File: src/rtl/dpwm_pkg.sv
// rtl/dpwm_pkg.sv - shared constants and FSM state type for the DPWM gate monitor
package dpwm_pkg;

    localparam int CW_DEF        = 8;
    localparam int MIN_DT_DEF    = 2;
    localparam int TIMEOUT_DEF   = 200;
    localparam int DPWM_PERIOD   = 64;
    localparam int DPWM_DEADTIME = 6;

    typedef enum logic [2:0] {
        ST_IDLE = 3'd0,
        ST_HIGH = 3'd1,
        ST_DT1  = 3'd2,
        ST_LOW  = 3'd3,
        ST_DT2  = 3'd4
    } state_t;

endpackage

File: src/rtl/dpwm_gate_monitor_gate_sync_edge.sv
// rtl/dpwm_gate_monitor_gate_sync_edge.sv - gate input synchronizer with rise/fall detect
module gate_sync_edge #(
    parameter int SYNC_STAGES = 2
) (
    input  logic clk,
    input  logic rst,
    input  logic d_in,
    output logic s_out,
    output logic rise,
    output logic fall
);

    logic dly_q;
    logic dly_d;

    generate
        if (SYNC_STAGES == 0) begin : g_direct
            assign s_out = d_in;
        end else begin : g_sync
            logic [SYNC_STAGES-1:0] sync_q;
            logic [SYNC_STAGES-1:0] sync_d;

            // shift the raw gate into the synchronizer chain
            always_comb begin
                sync_d    = sync_q << 1;
                sync_d[0] = d_in;
            end

            // synchronizer flops
            always_ff @(posedge clk or posedge rst) begin
                if (rst) sync_q <= '0;
                else     sync_q <= sync_d;
            end

            assign s_out = sync_q[SYNC_STAGES-1];
        end
    endgenerate

    // one-cycle delayed copy used for edge detection
    always_comb begin
        dly_d = s_out;
    end

    // delay flop
    always_ff @(posedge clk or posedge rst) begin
        if (rst) dly_q <= 1'b0;
        else     dly_q <= dly_d;
    end

    assign rise = s_out & ~dly_q;
    assign fall = ~s_out & dly_q;

endmodule

File: src/rtl/dpwm_gate_monitor.sv
// rtl/dpwm_gate_monitor.sv - decodes a complementary gate pair into per-period timing
module dpwm_gate_monitor
    import dpwm_pkg::*;
#(
    parameter int SYNC_STAGES = 2,
    parameter int CW          = CW_DEF,
    parameter int MIN_DT      = MIN_DT_DEF,
    parameter int TIMEOUT     = TIMEOUT_DEF
) (
    input  logic          clk,
    input  logic          rst,
    input  logic          gate_h,
    input  logic          gate_l,
    input  logic          clr_flags,
    output logic          meas_valid,
    output logic [CW-1:0] t_high,
    output logic [CW-1:0] dt_hl,
    output logic [CW-1:0] t_low,
    output logic [CW-1:0] dt_lh,
    output logic [CW-1:0] period,
    output logic          shoot_through,
    output logic          dt_short,
    output logic          seq_err,
    output logic          stall
);

    localparam logic [CW-1:0] ONE       = CW'(1);
    localparam logic [CW-1:0] MIN_DT_C  = CW'(MIN_DT);
    localparam logic [CW-1:0] TIMEOUT_C = CW'(TIMEOUT);

    function automatic logic [CW-1:0] sat_inc(input logic [CW-1:0] v);
        return (&v) ? v : v + ONE;
    endfunction

    logic gh_s, gh_rise, gh_fall;
    logic gl_s, gl_rise, gl_fall;

    gate_sync_edge #(.SYNC_STAGES(SYNC_STAGES)) u_sync_h (
        .clk   (clk),
        .rst   (rst),
        .d_in  (gate_h),
        .s_out (gh_s),
        .rise  (gh_rise),
        .fall  (gh_fall)
    );

    gate_sync_edge #(.SYNC_STAGES(SYNC_STAGES)) u_sync_l (
        .clk   (clk),
        .rst   (rst),
        .d_in  (gate_l),
        .s_out (gl_s),
        .rise  (gl_rise),
        .fall  (gl_fall)
    );

    state_t        state_q, state_d;
    logic [CW-1:0] per_q, per_d;
    logic [CW-1:0] seg_q, seg_d;
    logic [CW-1:0] idle_q, idle_d;
    logic [CW-1:0] th_q, th_d;
    logic [CW-1:0] dthl_q, dthl_d;
    logic [CW-1:0] tl_q, tl_d;
    logic          mv_q, mv_d;
    logic [CW-1:0] t_high_q, t_high_d;
    logic [CW-1:0] dt_hl_q, dt_hl_d;
    logic [CW-1:0] t_low_q, t_low_d;
    logic [CW-1:0] dt_lh_q, dt_lh_d;
    logic [CW-1:0] period_q, period_d;
    logic          st_q, st_d;
    logic          dts_q, dts_d;
    logic          seq_q, seq_d;
    logic          stall_q, stall_d;

    logic          close;
    logic          seq_set;
    logic          dts_set;
    logic [CW-1:0] c_dthl, c_tl, c_dtlh;

    // edge-driven period decoder, measurement capture and flag update
    always_comb begin
        state_d  = state_q;
        per_d    = sat_inc(per_q);
        seg_d    = sat_inc(seg_q);
        idle_d   = gh_rise ? '0 : sat_inc(idle_q);
        th_d     = th_q;
        dthl_d   = dthl_q;
        tl_d     = tl_q;
        mv_d     = 1'b0;
        t_high_d = t_high_q;
        dt_hl_d  = dt_hl_q;
        t_low_d  = t_low_q;
        dt_lh_d  = dt_lh_q;
        period_d = period_q;
        stall_d  = stall_q;
        close    = 1'b0;
        seq_set  = 1'b0;
        dts_set  = 1'b0;
        c_dthl   = dthl_q;
        c_tl     = tl_q;
        c_dtlh   = '0;

        unique case (state_q)
            ST_IDLE: begin
                if (gh_rise) begin
                    state_d = ST_HIGH;
                    per_d   = ONE;
                    seg_d   = ONE;
                end
            end
            ST_HIGH: begin
                if (gh_fall) begin
                    th_d    = seg_q;
                    seg_d   = ONE;
                    state_d = ST_DT1;
                end
            end
            ST_DT1: begin
                if (gh_rise) begin
                    // low pulse skipped: whole off time is the H->L gap
                    close  = 1'b1;
                    c_dthl = seg_q;
                    c_tl   = '0;
                    c_dtlh = '0;
                end else if (gl_rise) begin
                    dthl_d  = seg_q;
                    seg_d   = ONE;
                    state_d = ST_LOW;
                end
            end
            ST_LOW: begin
                if (gh_rise) begin
                    seq_set = 1'b1;
                    state_d = ST_IDLE;
                end else if (gl_fall) begin
                    tl_d    = seg_q;
                    seg_d   = ONE;
                    state_d = ST_DT2;
                end
            end
            ST_DT2: begin
                if (gh_rise) begin
                    close  = 1'b1;
                    c_dtlh = seg_q;
                end else if (gl_rise) begin
                    seq_set = 1'b1;
                    state_d = ST_IDLE;
                end
            end
            default: begin
                state_d = ST_IDLE;
            end
        endcase

        if (close) begin
            mv_d     = 1'b1;
            t_high_d = th_q;
            dt_hl_d  = c_dthl;
            t_low_d  = c_tl;
            dt_lh_d  = c_dtlh;
            period_d = per_q;
            dts_set  = (c_tl != '0) && ((c_dthl < MIN_DT_C) || (c_dtlh < MIN_DT_C));
            state_d  = ST_HIGH;
            per_d    = ONE;
            seg_d    = ONE;
        end

        if (gh_rise) begin
            stall_d = 1'b0;
        end else if (idle_d >= TIMEOUT_C) begin
            stall_d = 1'b1;
            state_d = ST_IDLE;
        end

        st_d  = (gh_s & gl_s) | (st_q & ~clr_flags);
        dts_d = dts_set | (dts_q & ~clr_flags);
        seq_d = seq_set | (seq_q & ~clr_flags);
    end

    // state, counters and registered outputs
    always_ff @(posedge clk or posedge rst) begin
        if (rst) begin
            state_q  <= ST_IDLE;
            per_q    <= '0;
            seg_q    <= '0;
            idle_q   <= '0;
            th_q     <= '0;
            dthl_q   <= '0;
            tl_q     <= '0;
            mv_q     <= 1'b0;
            t_high_q <= '0;
            dt_hl_q  <= '0;
            t_low_q  <= '0;
            dt_lh_q  <= '0;
            period_q <= '0;
            st_q     <= 1'b0;
            dts_q    <= 1'b0;
            seq_q    <= 1'b0;
            stall_q  <= 1'b0;
        end else begin
            state_q  <= state_d;
            per_q    <= per_d;
            seg_q    <= seg_d;
            idle_q   <= idle_d;
            th_q     <= th_d;
            dthl_q   <= dthl_d;
            tl_q     <= tl_d;
            mv_q     <= mv_d;
            t_high_q <= t_high_d;
            dt_hl_q  <= dt_hl_d;
            t_low_q  <= t_low_d;
            dt_lh_q  <= dt_lh_d;
            period_q <= period_d;
            st_q     <= st_d;
            dts_q    <= dts_d;
            seq_q    <= seq_d;
            stall_q  <= stall_d;
        end
    end

    assign meas_valid    = mv_q;
    assign t_high        = t_high_q;
    assign dt_hl         = dt_hl_q;
    assign t_low         = t_low_q;
    assign dt_lh         = dt_lh_q;
    assign period        = period_q;
    assign shoot_through = st_q;
    assign dt_short      = dts_q;
    assign seq_err       = seq_q;
    assign stall         = stall_q;

endmodule

File: config.mk
export PLATFORM = asap7
export DESIGN_NAME = dpwm_gate_monitor
export DESIGN_NICKNAME = d
export VERILOG_FILES = /design/src/rtl/dpwm_pkg.sv /design/src/rtl/dpwm_gate_monitor_gate_sync_edge.sv /design/src/rtl/dpwm_gate_monitor.sv
export SDC_FILE = /design/constraint.sdc
export NUM_CORES = 1
export LEC_CHECK = 0
export BUFFER_PORTS_ARGS = -buffer_cell BUFx4_ASAP7_75t_R
export CORE_MARGIN = 1.5
export CORE_UTILIZATION = 60
export CORNER = TC
export CTS_CLUSTER_SIZE = 8
export DETAILED_ROUTE_END_ITERATION = 12
export GPL_TIMING_DRIVEN = 0
export PLACE_DENSITY = 0.82
export SYNTH_ARGS = -nofsm -noshare
export SYNTH_HDL_FRONTEND = slang
export SYNTH_SLANG_ARGS = --single-unit
File: constraint.sdc
# times in ps, capacitances in fF
create_clock -name clk -period 365 [get_ports clk]
set_input_delay 36.5 -clock clk [delete_from_list [all_inputs] [get_ports clk]]
set_output_delay 36.5 -clock clk [all_outputs]
set_load 1 [all_outputs]
==> results of run 1 <==
-- critical path, cell delays in order (launching register included) --
cell and delay (ps):
DFFASRHQNx1 65, BUFx3 33, XNOR2x1 24, OR4x1 56, INVx2 24, BUFx2 37, OA21x2 28
-- how the worst min path moves through the flow --
stage,start,endpoint,slack [ps]
floorplan,gate_h,u_sync_h.g_sync.sync_q[0]$_DFF_PP0_,26
CTS,rst,period[2]$_DFFE_PP0P_,0.5
global route,gate_l,u_sync_l.g_sync.sync_q[0]$_DFF_PP0_,2
global placement,u_sync_h.g_sync.sync_q[0]$_DFF_PP0_,u_sync_h.g_sync.sync_q[1]$_DFF_PP0_,47
detailed placement,u_sync_l.g_sync.sync_q[0]$_DFF_PP0_,u_sync_l.g_sync.sync_q[1]$_DFF_PP0_,48
finish,gate_l,u_sync_l.g_sync.sync_q[0]$_DFF_PP0_,6
-- flip-flops by register name (all words and copies together) (netlist names), 2 cells and up --
signal,count
dt_hl,8
dt_lh,8
dthl_q,8
idle_q,8
per_q,8
period,8
seg_q,8
t_high,8
t_low,8
th_q,8
tl_q,8
state_q,3
u_sync_h.g_sync.sync_q,2
u_sync_l.g_sync.sync_q,2
-- per-layer routing --
metal  wire length (um)  global-route usage  share of wire  up-vias
M1                    -                   -              -     1776
M2                  489               0.196           0.38     2735
M3                  660               0.164           0.51      310
M4                  123              0.0181          0.094       41
M5                   30              0.0242          0.023        0
M6                    0                   0              0        0
M7                    0                   0              0        -
-- power by group --
group          switching, mW  leakage (nW)  internal, mW  total [mW]
registers             0.0822          16.7         0.448       0.530
logic                  0.217          41.0         0.253       0.470
clock network          0.109          2.50        0.0902       0.200
total                  0.409          60.3         0.791        1.20
-- final cells by class --
cell class                      count  area (um^2)  share of cell area
Timing Repair Buffer               59         6.34              0.0737
Inverter                           69         3.09              0.0359
Multi-Input combinational cell    251         26.9               0.312
Buffer                             30         2.43              0.0283
Tie cell                          102         4.46              0.0518
Clock inverter                      3        0.277             0.00322
Clock buffer                       13         1.68              0.0195
Sequential cell                   102         38.7               0.449
Tap cell                           78         2.27              0.0264
-- kinds of logic after synthesis --
family                    Yosys count  synth area share
and+or+nand+nor                   134             0.179
AOI/OAI and AO/OA                 112             0.187
DFF                               102             0.544
buffers and inverters              99            0.0773
xor gates and xnor gates            5            0.0115
other                               1          0.000615
-- layout by cell type, fill, tap and decap left out, types with 4 or more instances in the layout --
cell / Yosys / final
AND2x2: 15 / 15
AND3x1: 26 / 26
AND4x1: 7 / 7
AND5x1: 9 / 9
AO21x1: 8 / 8
AO221x1: 7 / 7
AOI211x1: 4 / 4
AOI21x1: 24 / 24
BUFx2: 19 / 27
BUFx3: 9 / 9
BUFx4: 0 / 58
DFFASRHQNx1: 102 / 102
INVx1: 66 / 65
NAND2x1: 40 / 40
NOR2x1: 6 / 6
OA211x2: 16 / 16
OA21x2: 27 / 27
OAI21x1: 13 / 13
OAI22x1: 8 / 8
OR2x2: 4 / 4
OR3x1: 11 / 11
OR4x1: 8 / 8
TIEHIx1: 1 / 102
XOR2x2: 4 / 4
-- what timing repair did --
| action | CTS | global route |
|---|---|---|
| endpoints found under the hold margin | 24 | 4 |
| endpoints found under the setup margin | 0 | 0 |
| hold buffers | 7 | 1 |
-- through the flow --
| step | setup TNS, ps | worst slack [ps] |
|---|---|---|
| after global placement | -2366 | -27.6 |
| after CTS | 0 | 81.6 |
| after floorplan | 0 | 57.5 |
| after detailed placement | 0 | 87.9 |
| final | 0 | 78.2 |
| after global routing | 0 | 71.5 |
==> reports/metrics.csv, run 1 <==
stage,metric,value,unit
placement,placed_area,83.6,um^2
clock_tree,clkLatencyLatePin,67,ps
clock_tree,ctsRootBufferMaster,BUFx4,
placement,dp_cells,683,
timing,period_minus_slack,287,ps
timing,max_freq,3490,MHz
routing,firstDrtPassIters,4,
outcome,status,"complete, no violations",
logic_synthesis,avgSynthCellArea,0.157,um^2
worst_setup_path,arrival,336,ps
final_layout,instances_no_fill,707,
final_layout,fill_cells,533,
logic_synthesis,netlist_instances,453,
floorplan,die_w,13.9,um
clock_tree,cts_max_level,3,
final_layout,final_util,0.753,
routing,postRouteWirelength,1300,um
routing,avgViaCountPerCell,6.88,
routing,postRouteAntennaNets,0,
worst_setup_path,end_kind,flop,
floorplan,ioPinCount,50,
logic_synthesis,netlist_top_cells_area,"DFFASRHQNx1, NAND2x1, INVx1",
logic_synthesis,yosysMostFrequentCell,DFFASRHQNx1,
worst_setup_path,startpoint,state_q[2]$_DFF_PP0_,
placement,port_buffers,49,
logic_synthesis,synth_top_area_share,0.544,
final_layout,antenna_cells,0,
worst_setup_path,crit_fanout,10,
placement,dp_hpwl,966,um
worst_setup_path,r2r_end,period[6]$_DFFE_PP0P_,
logic_synthesis,ys_seq_elements,102,
pwr,power.total,1.20,mW
clock_tree,clk_pin_slew,32,ps
worst_setup_path,startpoint_type,flop,
timing,finalCritPeriodShare,0.786,
logic_synthesis,synthDistinctLibCells,35,
pwr,ir_drop,8.82,mV
logic_synthesis,ys_warn_count,1,
timing,setup_viol,0,
floorplan,die_y,13.9,um
worst_setup_path,required,414,ps
routing,vias,4862,
worst_setup_path,worstSetupPathType,reg -> reg,
hold_path,hold_depth,3,
logic_synthesis,ys_seq_area_frac,0.544,
clock_tree,clock_path_buffers,2,
clock_tree,cts_resized,0,
worst_setup_path,r2r_start,state_q[2]$_DFF_PP0_,
final_layout,drive_above_1_share,0.285,
logic_synthesis,netlist_top_cells_count,"DFFASRHQNx1, INVx1, NAND2x1",
timing,worst-slew-pin-transition,89.9,ps
hold_path,hold_path_class,in -> reg,
logic_synthesis,synthArstFlopShare,1.00,
placement,globalplace.congestion,0.528,
pwr,power_density,13900,nW/um^2
timing,hold_ws,6.40,ps
floorplan,dieArea,193,um^2
logic_synthesis,synth_area,71.1,um^2
global_routing,overflow,0,
routing,drt_iter0_drc,167,
run,cap_violations,0,
global_routing,grt_pass1_wl,2080,um
floorplan,start_util,0.622,
global_routing,globalRouteTotalUtil,0.0818,
timing,clock_skew,5.42,ps
global_routing,grt_max_degree,45,
logic_synthesis,synth_flop_cell,DFFASRHQNx1,
final_layout,final_nets,629,
worst_setup_path,rr_worst_depth,6,
clock_tree,cts_num_sinks,102,
worst_setup_path,ff2ff_setup_slack,78,ps
floorplan,core-area,114,um^2
timing,hold_viol,0,
pwr,leakage,60.3,nW
routing,wl_per_cell,1.84,um
routing,drc,0,
final_layout,fin_area,86.1,um^2
global_routing,grt_pass1_vias,4242,
logic_synthesis,yosysTopAreaCell,DFFASRHQNx1,
final_layout,syn_to_final_growth,21.1,%
clock_tree,cts_setup_buffers,0,
timing,rsz0062_at_grt,false,
clock_tree,cts_tree,built,
timing,finalMaxSlewViolations,0,
floorplan,std_cell_rows,39,
clock_tree,numCtsBuffers,9,
worst_setup_path,endpoint,period[6]$_DFFE_PP0P_,
timing,slew_headroom,0.719,
Note: power is estimated with default switching activity, not from simulation.
==> inputs of run 2 (changes only) <==
ABC_AREA = 1   (was unset)
clock period = 296 ps   (was 365 ps; I/O delays follow)
==> run 2 against run 1 <==
  * Sequential power decreased by 12%
  * Sequential share of layout area decreased by 2.9 points
  * First-iteration DRC count decreased by 16%
  * Non-clock buffer count increased by 14
  * Core utilization increased by 1.6 points
  * Combinational power about the same
  * Worst setup slack got worse by 73 ps
  * Power decreased by 1.9%
  * Global-route usage increased by 0.46 points
  * Clock-buffer cell count increased by 1
  * Clock skew increased by 0.27 ps
  * Highest routed layer unchanged
==> reports/metrics.csv, run 2 <==
stage,metric,value,unit,change
outcome,status,"complete, no violations",,
worst_setup_path,required,357,ps,-57 ps
global_routing,grt_pass1_wl,2240,um,+7.7%
worst_setup_path,worstSetupPathType,reg -> reg,,
floorplan,start_util,0.622,,about the same
timing,max_freq,3430,MHz,-1.5%
floorplan,std_cell_rows,40,,+2.6%
worst_setup_path,crit_fanout,10,,unchanged
final_layout,antenna_cells,0,,unchanged
worst_setup_path,path_cells,"BUFx6f, NAND2x1, NOR2x2, NAND2x2, INVx3, NOR2x2, BUFx6f, BUFx12f, NOR2x1, AO21x1",,
final_layout,syn_to_final_growth,23.8,%,
placement,dp_cells,728,,+6.6%
final_layout,final_util,0.770,,+0.0162
worst_setup_path,startpoint_type,flop,,
global_routing,grt_max_degree,43,,-4.4%
hold_path,hold_path_class,in -> async,,
logic_synthesis,yosysMostFrequentCell,DFFASRHQNx1,,
pwr,p_sw_frac,0.374,,+0.0335
logic_synthesis,ys_warn_count,1,,unchanged
run,cap_violations,0,,unchanged
final_layout,instances_no_fill,775,,+9.6%
global_routing,grt_pass1_vias,4602,,+8.5%
pwr,leakage,71.8,nW,+19%
floorplan,dieArea,200,um^2,+3.6%
worst_setup_path,r2r_start,state_q[0]$_DFF_PP0_,,
worst_setup_path,slowest_delay,64,ps,about the same
timing,clock_skew,5.69,ps,+0.271 ps
final_layout,multi_input_area,29.3,um^2,+9.0%
timing,finalCritPeriodShare,0.984,,+0.198
worst_setup_path,r2r_end,t_high[0]$_DFFE_PP0P_,,
final_layout,regArea,38.7,um^2,unchanged
timing,setup_viol,0,,unchanged
placement,globalplace.congestion,0.568,,+7.4%
clock_tree,cts_tree,built,,
global_routing,overflow,0,,unchanged
floorplan,die_w,14.1,um,+1.8%
pwr,p_sw,0.440,mW,+7.8%
worst_setup_path,worst-path-stages,10,,+4
worst_setup_path,ff2ff_setup_slack,5,ps,-73 ps
logic_synthesis,synthArstFlopShare,1.00,,unchanged
logic_synthesis,ys_seq_elements,102,,unchanged
floorplan,core-area,120,um^2,+4.6%
clock_tree,cts_num_sinks,102,,unchanged
routing,postRouteWirelength,1410,um,+8.0%
pwr,power.total,1.18,mW,-1.9%
worst_setup_path,startpoint,state_q[0]$_DFF_PP0_,,
timing,slew_headroom,0.640,,-0.0791
pwr,p_clk_frac,0.201,,+0.035
pwr,power_density,12800,nW/um^2,-8.2%
worst_setup_path,crit_buf_inv,4,,+1
clock_tree,ctsRootBufferMaster,BUFx4,,
routing,avgViaCountPerCell,6.46,,-6.1%
floorplan,die_y,14.1,um,+1.8%
logic_synthesis,synth_area,74.3,um^2,+4.6%
clock_tree,cts_max_level,3,,unchanged
pwr,p_int,0.737,mW,-6.8%
routing,vias,5006,,+3.0%
timing,period_minus_slack,291,ps,+4.42 ps
final_layout,fill_cells,574,,+7.7%
placement,dp_hpwl,1020,um,+5.1%
pwr,combPwrFrac,0.401,,+0.009
worst_setup_path,slowest_stage,DFFASRHQNx1,,
routing,wl_m4,132,um,+7.3%
timing,hold_viol,0,,unchanged
routing,drt_iter0_drc,141,,-16%
routing,firstDrtPassIters,2,,-2
worst_setup_path,cpLargestDelayFamily,simple AND/OR/NAND/NOR gates,,
routing,wirelength_m2,505,um,+3.3%
logic_synthesis,ys_seq_area_frac,0.520,,-0.0237
routing,drc,0,,unchanged
global_routing,globalRouteTotalUtil,0.0864,,+0.00462
placement,port_buffers,49,,unchanged
logic_synthesis,netlist_top_cells_count,"DFFASRHQNx1, INVx1, NOR2x1",,
final_layout,final_cell_mix,"DFFASRHQNx1, TIEHIx1, INVx1",,
clock_tree,clock_path_buffers,2,,unchanged
logic_synthesis,synthDistinctLibCells,35,,unchanged
final_layout,fin_area,92.0,um^2,+6.9%
clock_tree,clkLatencyLatePin,67,ps,about the same
routing,wl_per_cell,1.82,um,-1.5%
logic_synthesis,netlist_instances,496,,+9.5%
placement,placed_area,86.9,um^2,+3.9%
worst_setup_path,end_kind,flop,,
final_layout,final_nets,695,,+10%
pwr,seq_power_share,0.398,,-0.044
worst_setup_path,endpoint,t_high[0]$_DFFE_PP0P_,,
floorplan,ioPinCount,50,,unchanged
timing,worst-slew-pin-transition,115,ps,+25.3 ps
logic_synthesis,netlist_top_cells_area,"DFFASRHQNx1, NOR2x1, AO21x1",,
clock_tree,clk_pin_slew,28,ps,-4 ps
final_layout,drive_above_1_share,0.240,,-0.0443
worst_setup_path,rr_worst_depth,10,,+4
logic_synthesis,synth_flop_cell,DFFASRHQNx1,,
logic_synthesis,yosysTopAreaCell,DFFASRHQNx1,,
clock_tree,numCtsBuffers,9,,unchanged
worst_setup_path,arrival,352,ps,+16 ps
routing,postRouteAntennaNets,0,,unchanged
logic_synthesis,avgSynthCellArea,0.150,um^2,-4.5%
timing,finalMaxSlewViolations,0,,unchanged
pwr,ir_drop,9.72,mV,+10%
routing,wl_m3,742,um,+12%
logic_synthesis,synth_top_area_share,0.520,,-0.0237
## run 2: cell count changes after synthesis, sizes merged, moves of 7 or more
cell,before,now
BUF,30,21
AND3,26,9
OR4,8,1
OA211,16,1
OA21,27,10
NOR2,6,68
AND5,10,0
AO21,8,58
OAI21,13,30
INV,69,89
AO221,7,0
NAND2,40,29
OAI22,8,0
## run 2: timing repair
item | in CTS | in global routing
setup buffers | 9 | 14
hold buffers | 6 | 2
endpoints found under the setup margin | 54 | 65
endpoints found under the hold margin | 36 | 2
gates resized for setup | 4 | 9
pin swaps | 2 | 3
## run 2: logic make-up (layout without fill, tap and decap cells)
group,after synthesis,in the layout,share of synthesized area
AOI/OAI and AO/OA,134,134,0.187
xor gates and xnor gates,9,9,0.0194
buffers and inverters,110,208,0.0895
DFF,102,102,0.520
other,1,102,0.000589
and+or+nand+nor,140,140,0.183
## run 2: final cells by class
class / count / share of cell area
plain buffers: 21 / 0.0293
clock buffers: 14 / 0.0187
clock inverters: 2 / 0.00158
inverters: 89 / 0.0453
multi-input cells: 283 / 0.318
flip-flops and latches: 102 / 0.420
well taps: 80 / 0.0254
tie cells: 102 / 0.0485
repair buffers: 82 / 0.0927
## run 2: worst min path at each step
stage	from	end	slack [ps]
after floorplan	gate_h	u_sync_h.g_sync.sync_q[0]$_DFF_PP0_	19
after global placement	gate_h	u_sync_h.g_sync.sync_q[0]$_DFF_PP0_	42
after detailed placement	gate_l	u_sync_l.g_sync.sync_q[0]$_DFF_PP0_	42
after CTS	gate_l	u_sync_l.g_sync.sync_q[0]$_DFF_PP0_	0.5
after global routing	rst	dt_hl[7]$_DFFE_PP0P_	7
final	rst	period[7]$_DFFE_PP0P_	7
## run 2: per-stage QoR
stage | TNS [ps] | setup slack (ps) | hold WS, ps
global placement | -862 | -30.7 | 42.2
finish | 0 | 4.76 | 6.53
floorplan | -5.74 | -4.43 | 19.2
CTS | -1.81 | -1.06 | 0.543
detailed placement | -1027 | -36.8 | 42.2
global route | -1.74 | -0.932 | 6.89
## run 2: power by group through the flow
stage / Combinational (mW) / Clock [mW] / Sequential [mW]
global placement: 0.437 / 0 / 0.478
finish: 0.472 / 0.237 / 0.469
CTS: 0.466 / 0.239 / 0.469
global route: 0.495 / 0.250 / 0.474
detailed placement: 0.448 / 0 / 0.480
floorplan: 0.350 / 0 / 0.472
## run 2: tightest hold or removal path: cells and delay by family
family / cells / cell delay [ps]
buf+inv: 3 / 77
## run 2: metal layers
metal  share of wire  GRT usage  vias up
M3              0.53      0.184      317
M1                 -          -     1856
M6                 0          0        0
M2              0.36      0.188     2802
M7                 0          0        -
M5             0.018     0.0204        0
M4             0.094     0.0287       31
==> inputs of run 3 (changes only) <==
BUFFER_PORTS_ARGS = unset   (was -buffer_cell BUFx4_ASAP7_75t_R)
CORE_ASPECT_RATIO = 0.9   (was unset)
CORE_UTILIZATION = 63   (was 60)
DONT_BUFFER_PORTS = 1   (was unset)
HOLD_SLACK_MARGIN = 8.0   (was unset)
PLACE_DENSITY = 0.81   (was 0.82)
==> run 3 against run 2 <==
  * Hold slack improved by 14 ps
  * Critical path depth decreased by 1
  * Die area decreased by 3.7%
  * First-iteration DRC count decreased by 14%
  * Maximum frequency increased by 0.90%
  * Worst setup slack improved by 2.6 ps
  * Global-route usage increased by 0.18 points
  * Design area decreased by 5.0%
  * Clock skew increased by 0.13 ps
==> reports/metrics.csv, run 3 (synthesis gave the netlist of run 2 again) <==
stage,metric,value,unit,change
worst_setup_path,arrival,337,ps,-15 ps
worst_setup_path,worstSetupPathType,reg -> reg,,
final_layout,antenna_cells,0,,unchanged
global_routing,grt_max_degree,48,,+12%
final_layout,fill_cells,572,,-0.35%
routing,postRouteWirelength,1350,um,-3.8%
clock_tree,cts_num_sinks,102,,unchanged
routing,wl_m3,687,um,-7.4%
clock_tree,cts_tree,built,,
final_layout,drive_above_1_share,0.192,,-0.0483
placement,placed_area,81.8,um^2,-5.8%
timing,max_freq,3460,MHz,+0.90%
final_layout,syn_to_final_growth,17.7,%,
pwr,ir_drop,4.33,mV,-55%
routing,wl_m4,160,um,+21%
pwr,p_sw_frac,0.381,,+0.00751
routing,wirelength_m2,477,um,-5.5%
clock_tree,ctsRootBufferMaster,BUFx4,,
timing,worst-slew-pin-transition,63.4,ps,-51.8 ps
timing,slew_headroom,0.802,,+0.162
placement,globalplace.congestion,0.558,,-1.6%
global_routing,grt_pass1_wl,2180,um,-2.6%
final_layout,regArea,38.7,um^2,unchanged
pwr,leakage,62.8,nW,-13%
routing,drc,0,,unchanged
clock_tree,clkLatencyLatePin,67,ps,about the same
floorplan,core-area,114,um^2,-4.8%
routing,postRouteAntennaNets,0,,unchanged
routing,wl_per_cell,1.87,um,+2.8%
run,cap_violations,0,,unchanged
pwr,p_sw,0.433,mW,-1.7%
global_routing,globalRouteTotalUtil,0.0882,,+0.00183
timing,finalCritPeriodShare,0.975,,-0.00879
timing,period_minus_slack,289,ps,-2.60 ps
clock_tree,cts_max_level,3,,unchanged
placement,port_buffers,0,,-100%
timing,finalMaxSlewViolations,0,,unchanged
floorplan,std_cell_rows,37,,-7.5%
placement,dp_hpwl,995,um,-2.0%
routing,firstDrtPassIters,4,,+2
final_layout,fin_area,87.4,um^2,-5.0%
floorplan,start_util,0.653,,+0.0313
routing,vias,4794,,-4.2%
pwr,p_int,0.702,mW,-4.8%
pwr,seq_power_share,0.411,,+0.013
timing,setup_tns,0,ps,unchanged
worst_setup_path,crit_fanout,10,,unchanged
final_layout,final_cell_mix,"DFFASRHQNx1, TIEHIx1, INVx1",,
timing,rsz0062_at_grt,false,,
global_routing,overflow,0,,unchanged
clock_tree,clock_path_buffers,2,,unchanged
hold_path,hold_path_class,in -> async,,
routing,top_layer,M5,,
final_layout,final_nets,651,,-6.3%
clock_tree,clk_pin_slew,29,ps,about the same
routing,avgViaCountPerCell,6.61,,+2.4%
pwr,power_density,13000,nW/um^2,+1.4%
routing,drt_iter0_drc,121,,-14%
worst_setup_path,end_kind,flop,,
floorplan,die_y,13.3,um,-5.8%
worst_setup_path,r2r_start,state_q[0]$_DFF_PP0_,,
timing,hold_ws,20.9,ps,+14.4 ps
worst_setup_path,startpoint,state_q[0]$_DFF_PP0_,,
floorplan,dieArea,192,um^2,-3.7%
timing,clock_skew,5.82,ps,+0.132 ps
floorplan,ioPinCount,50,,unchanged
floorplan,die_w,14.4,um,+2.3%
worst_setup_path,required,345,ps,-12 ps
timing,setup_viol,0,,unchanged
pwr,combPwrFrac,0.376,,-0.025
timing,hold_viol,0,,unchanged
clock_tree,numCtsBuffers,9,,unchanged
pwr,p_clk_frac,0.213,,+0.012
final_layout,multi_input_area,29.2,um^2,-0.15%
global_routing,grt_pass1_vias,4327,,-6.0%
outcome,status,"complete, no violations",,
worst_setup_path,startpoint_type,flop,,
## run 3: metal layers
layer / vias up / global-route usage
M6: 0 / 0
M3: 292 / 0.178
M4: 37 / 0.0392
M5: 0 / 0.0161
M7: - / 0
M2: 2697 / 0.200
M1: 1768 / -
## run 3: what timing repair did
item                                    4_1_cts  5_1_grt
resized for setup                            10        8
hold buffers                                 15        2
pin swaps                                     2        3
hold endpoints to repair                    107        2
endpoints found under the setup margin       56       68
setup buffers                                 9       10
## run 3: cell type report
cell class / instances / share of cell area
plain buffers: 21 / 0.0318
clock buffers: 15 / 0.0208
clock inverters: 1 / 0.00117
inverters: 89 / 0.0477
multi-input cells: 283 / 0.334
flip-flops and latches: 102 / 0.442
well taps: 74 / 0.0247
tie cells: 102 / 0.0510
repair buffers: 38 / 0.0462
## run 3: power groups by stage
stage          Clock (mW)  Sequential (mW)  Combinational, mW
2_1_floorplan           0            0.472              0.350
3_3_place_gp            0            0.478              0.385
3_5_place_dp            0            0.480              0.397
4_1_cts             0.244            0.466              0.419
5_1_grt             0.257            0.472              0.449
6_report            0.241            0.467              0.427
## run 3: path summary, 6_finish.rpt
path	endpoint	slack, ps	cells after the start
worst max register to register	t_high[0]$_DFFE_PP0P_	7	9
worst max-delay path	t_high[0]$_DFFE_PP0P_	7	9
max in group asynchronous	tl_q[0]$_DFFE_PP0P_	239	5
worst min register to register	u_sync_h.g_sync.sync_q[1]$_DFF_PP0_	41	1
min in group clk	seq_err$_DFF_PP0_	24	5
worst min-delay path	idle_q[0]$_DFF_PP0_	21	5
## run 3: metrics by stage
stage                     utilization  total power [mW]  setup WS (ps)  instances
final                           0.768              1.14           7.36        725
after global routing            0.768              1.18          0.122        725
after CTS                       0.756              1.13          0.128        713
after detailed placement        0.719             0.877          -32.9        673
after global placement          0.711             0.864          -29.7        671
after floorplan                     -             0.822          -4.43        597
## run 3: worst max-delay path, cell delays in order (launching register included)
cell and delay, ps:
DFFASRHQNx1 65, BUFx6f 28, NAND2x1 24, NOR2x2 27, NAND2x2 23, INVx3 11
NOR2x2 15, BUFx6f 24, BUFx4f 25, AO21x1 22
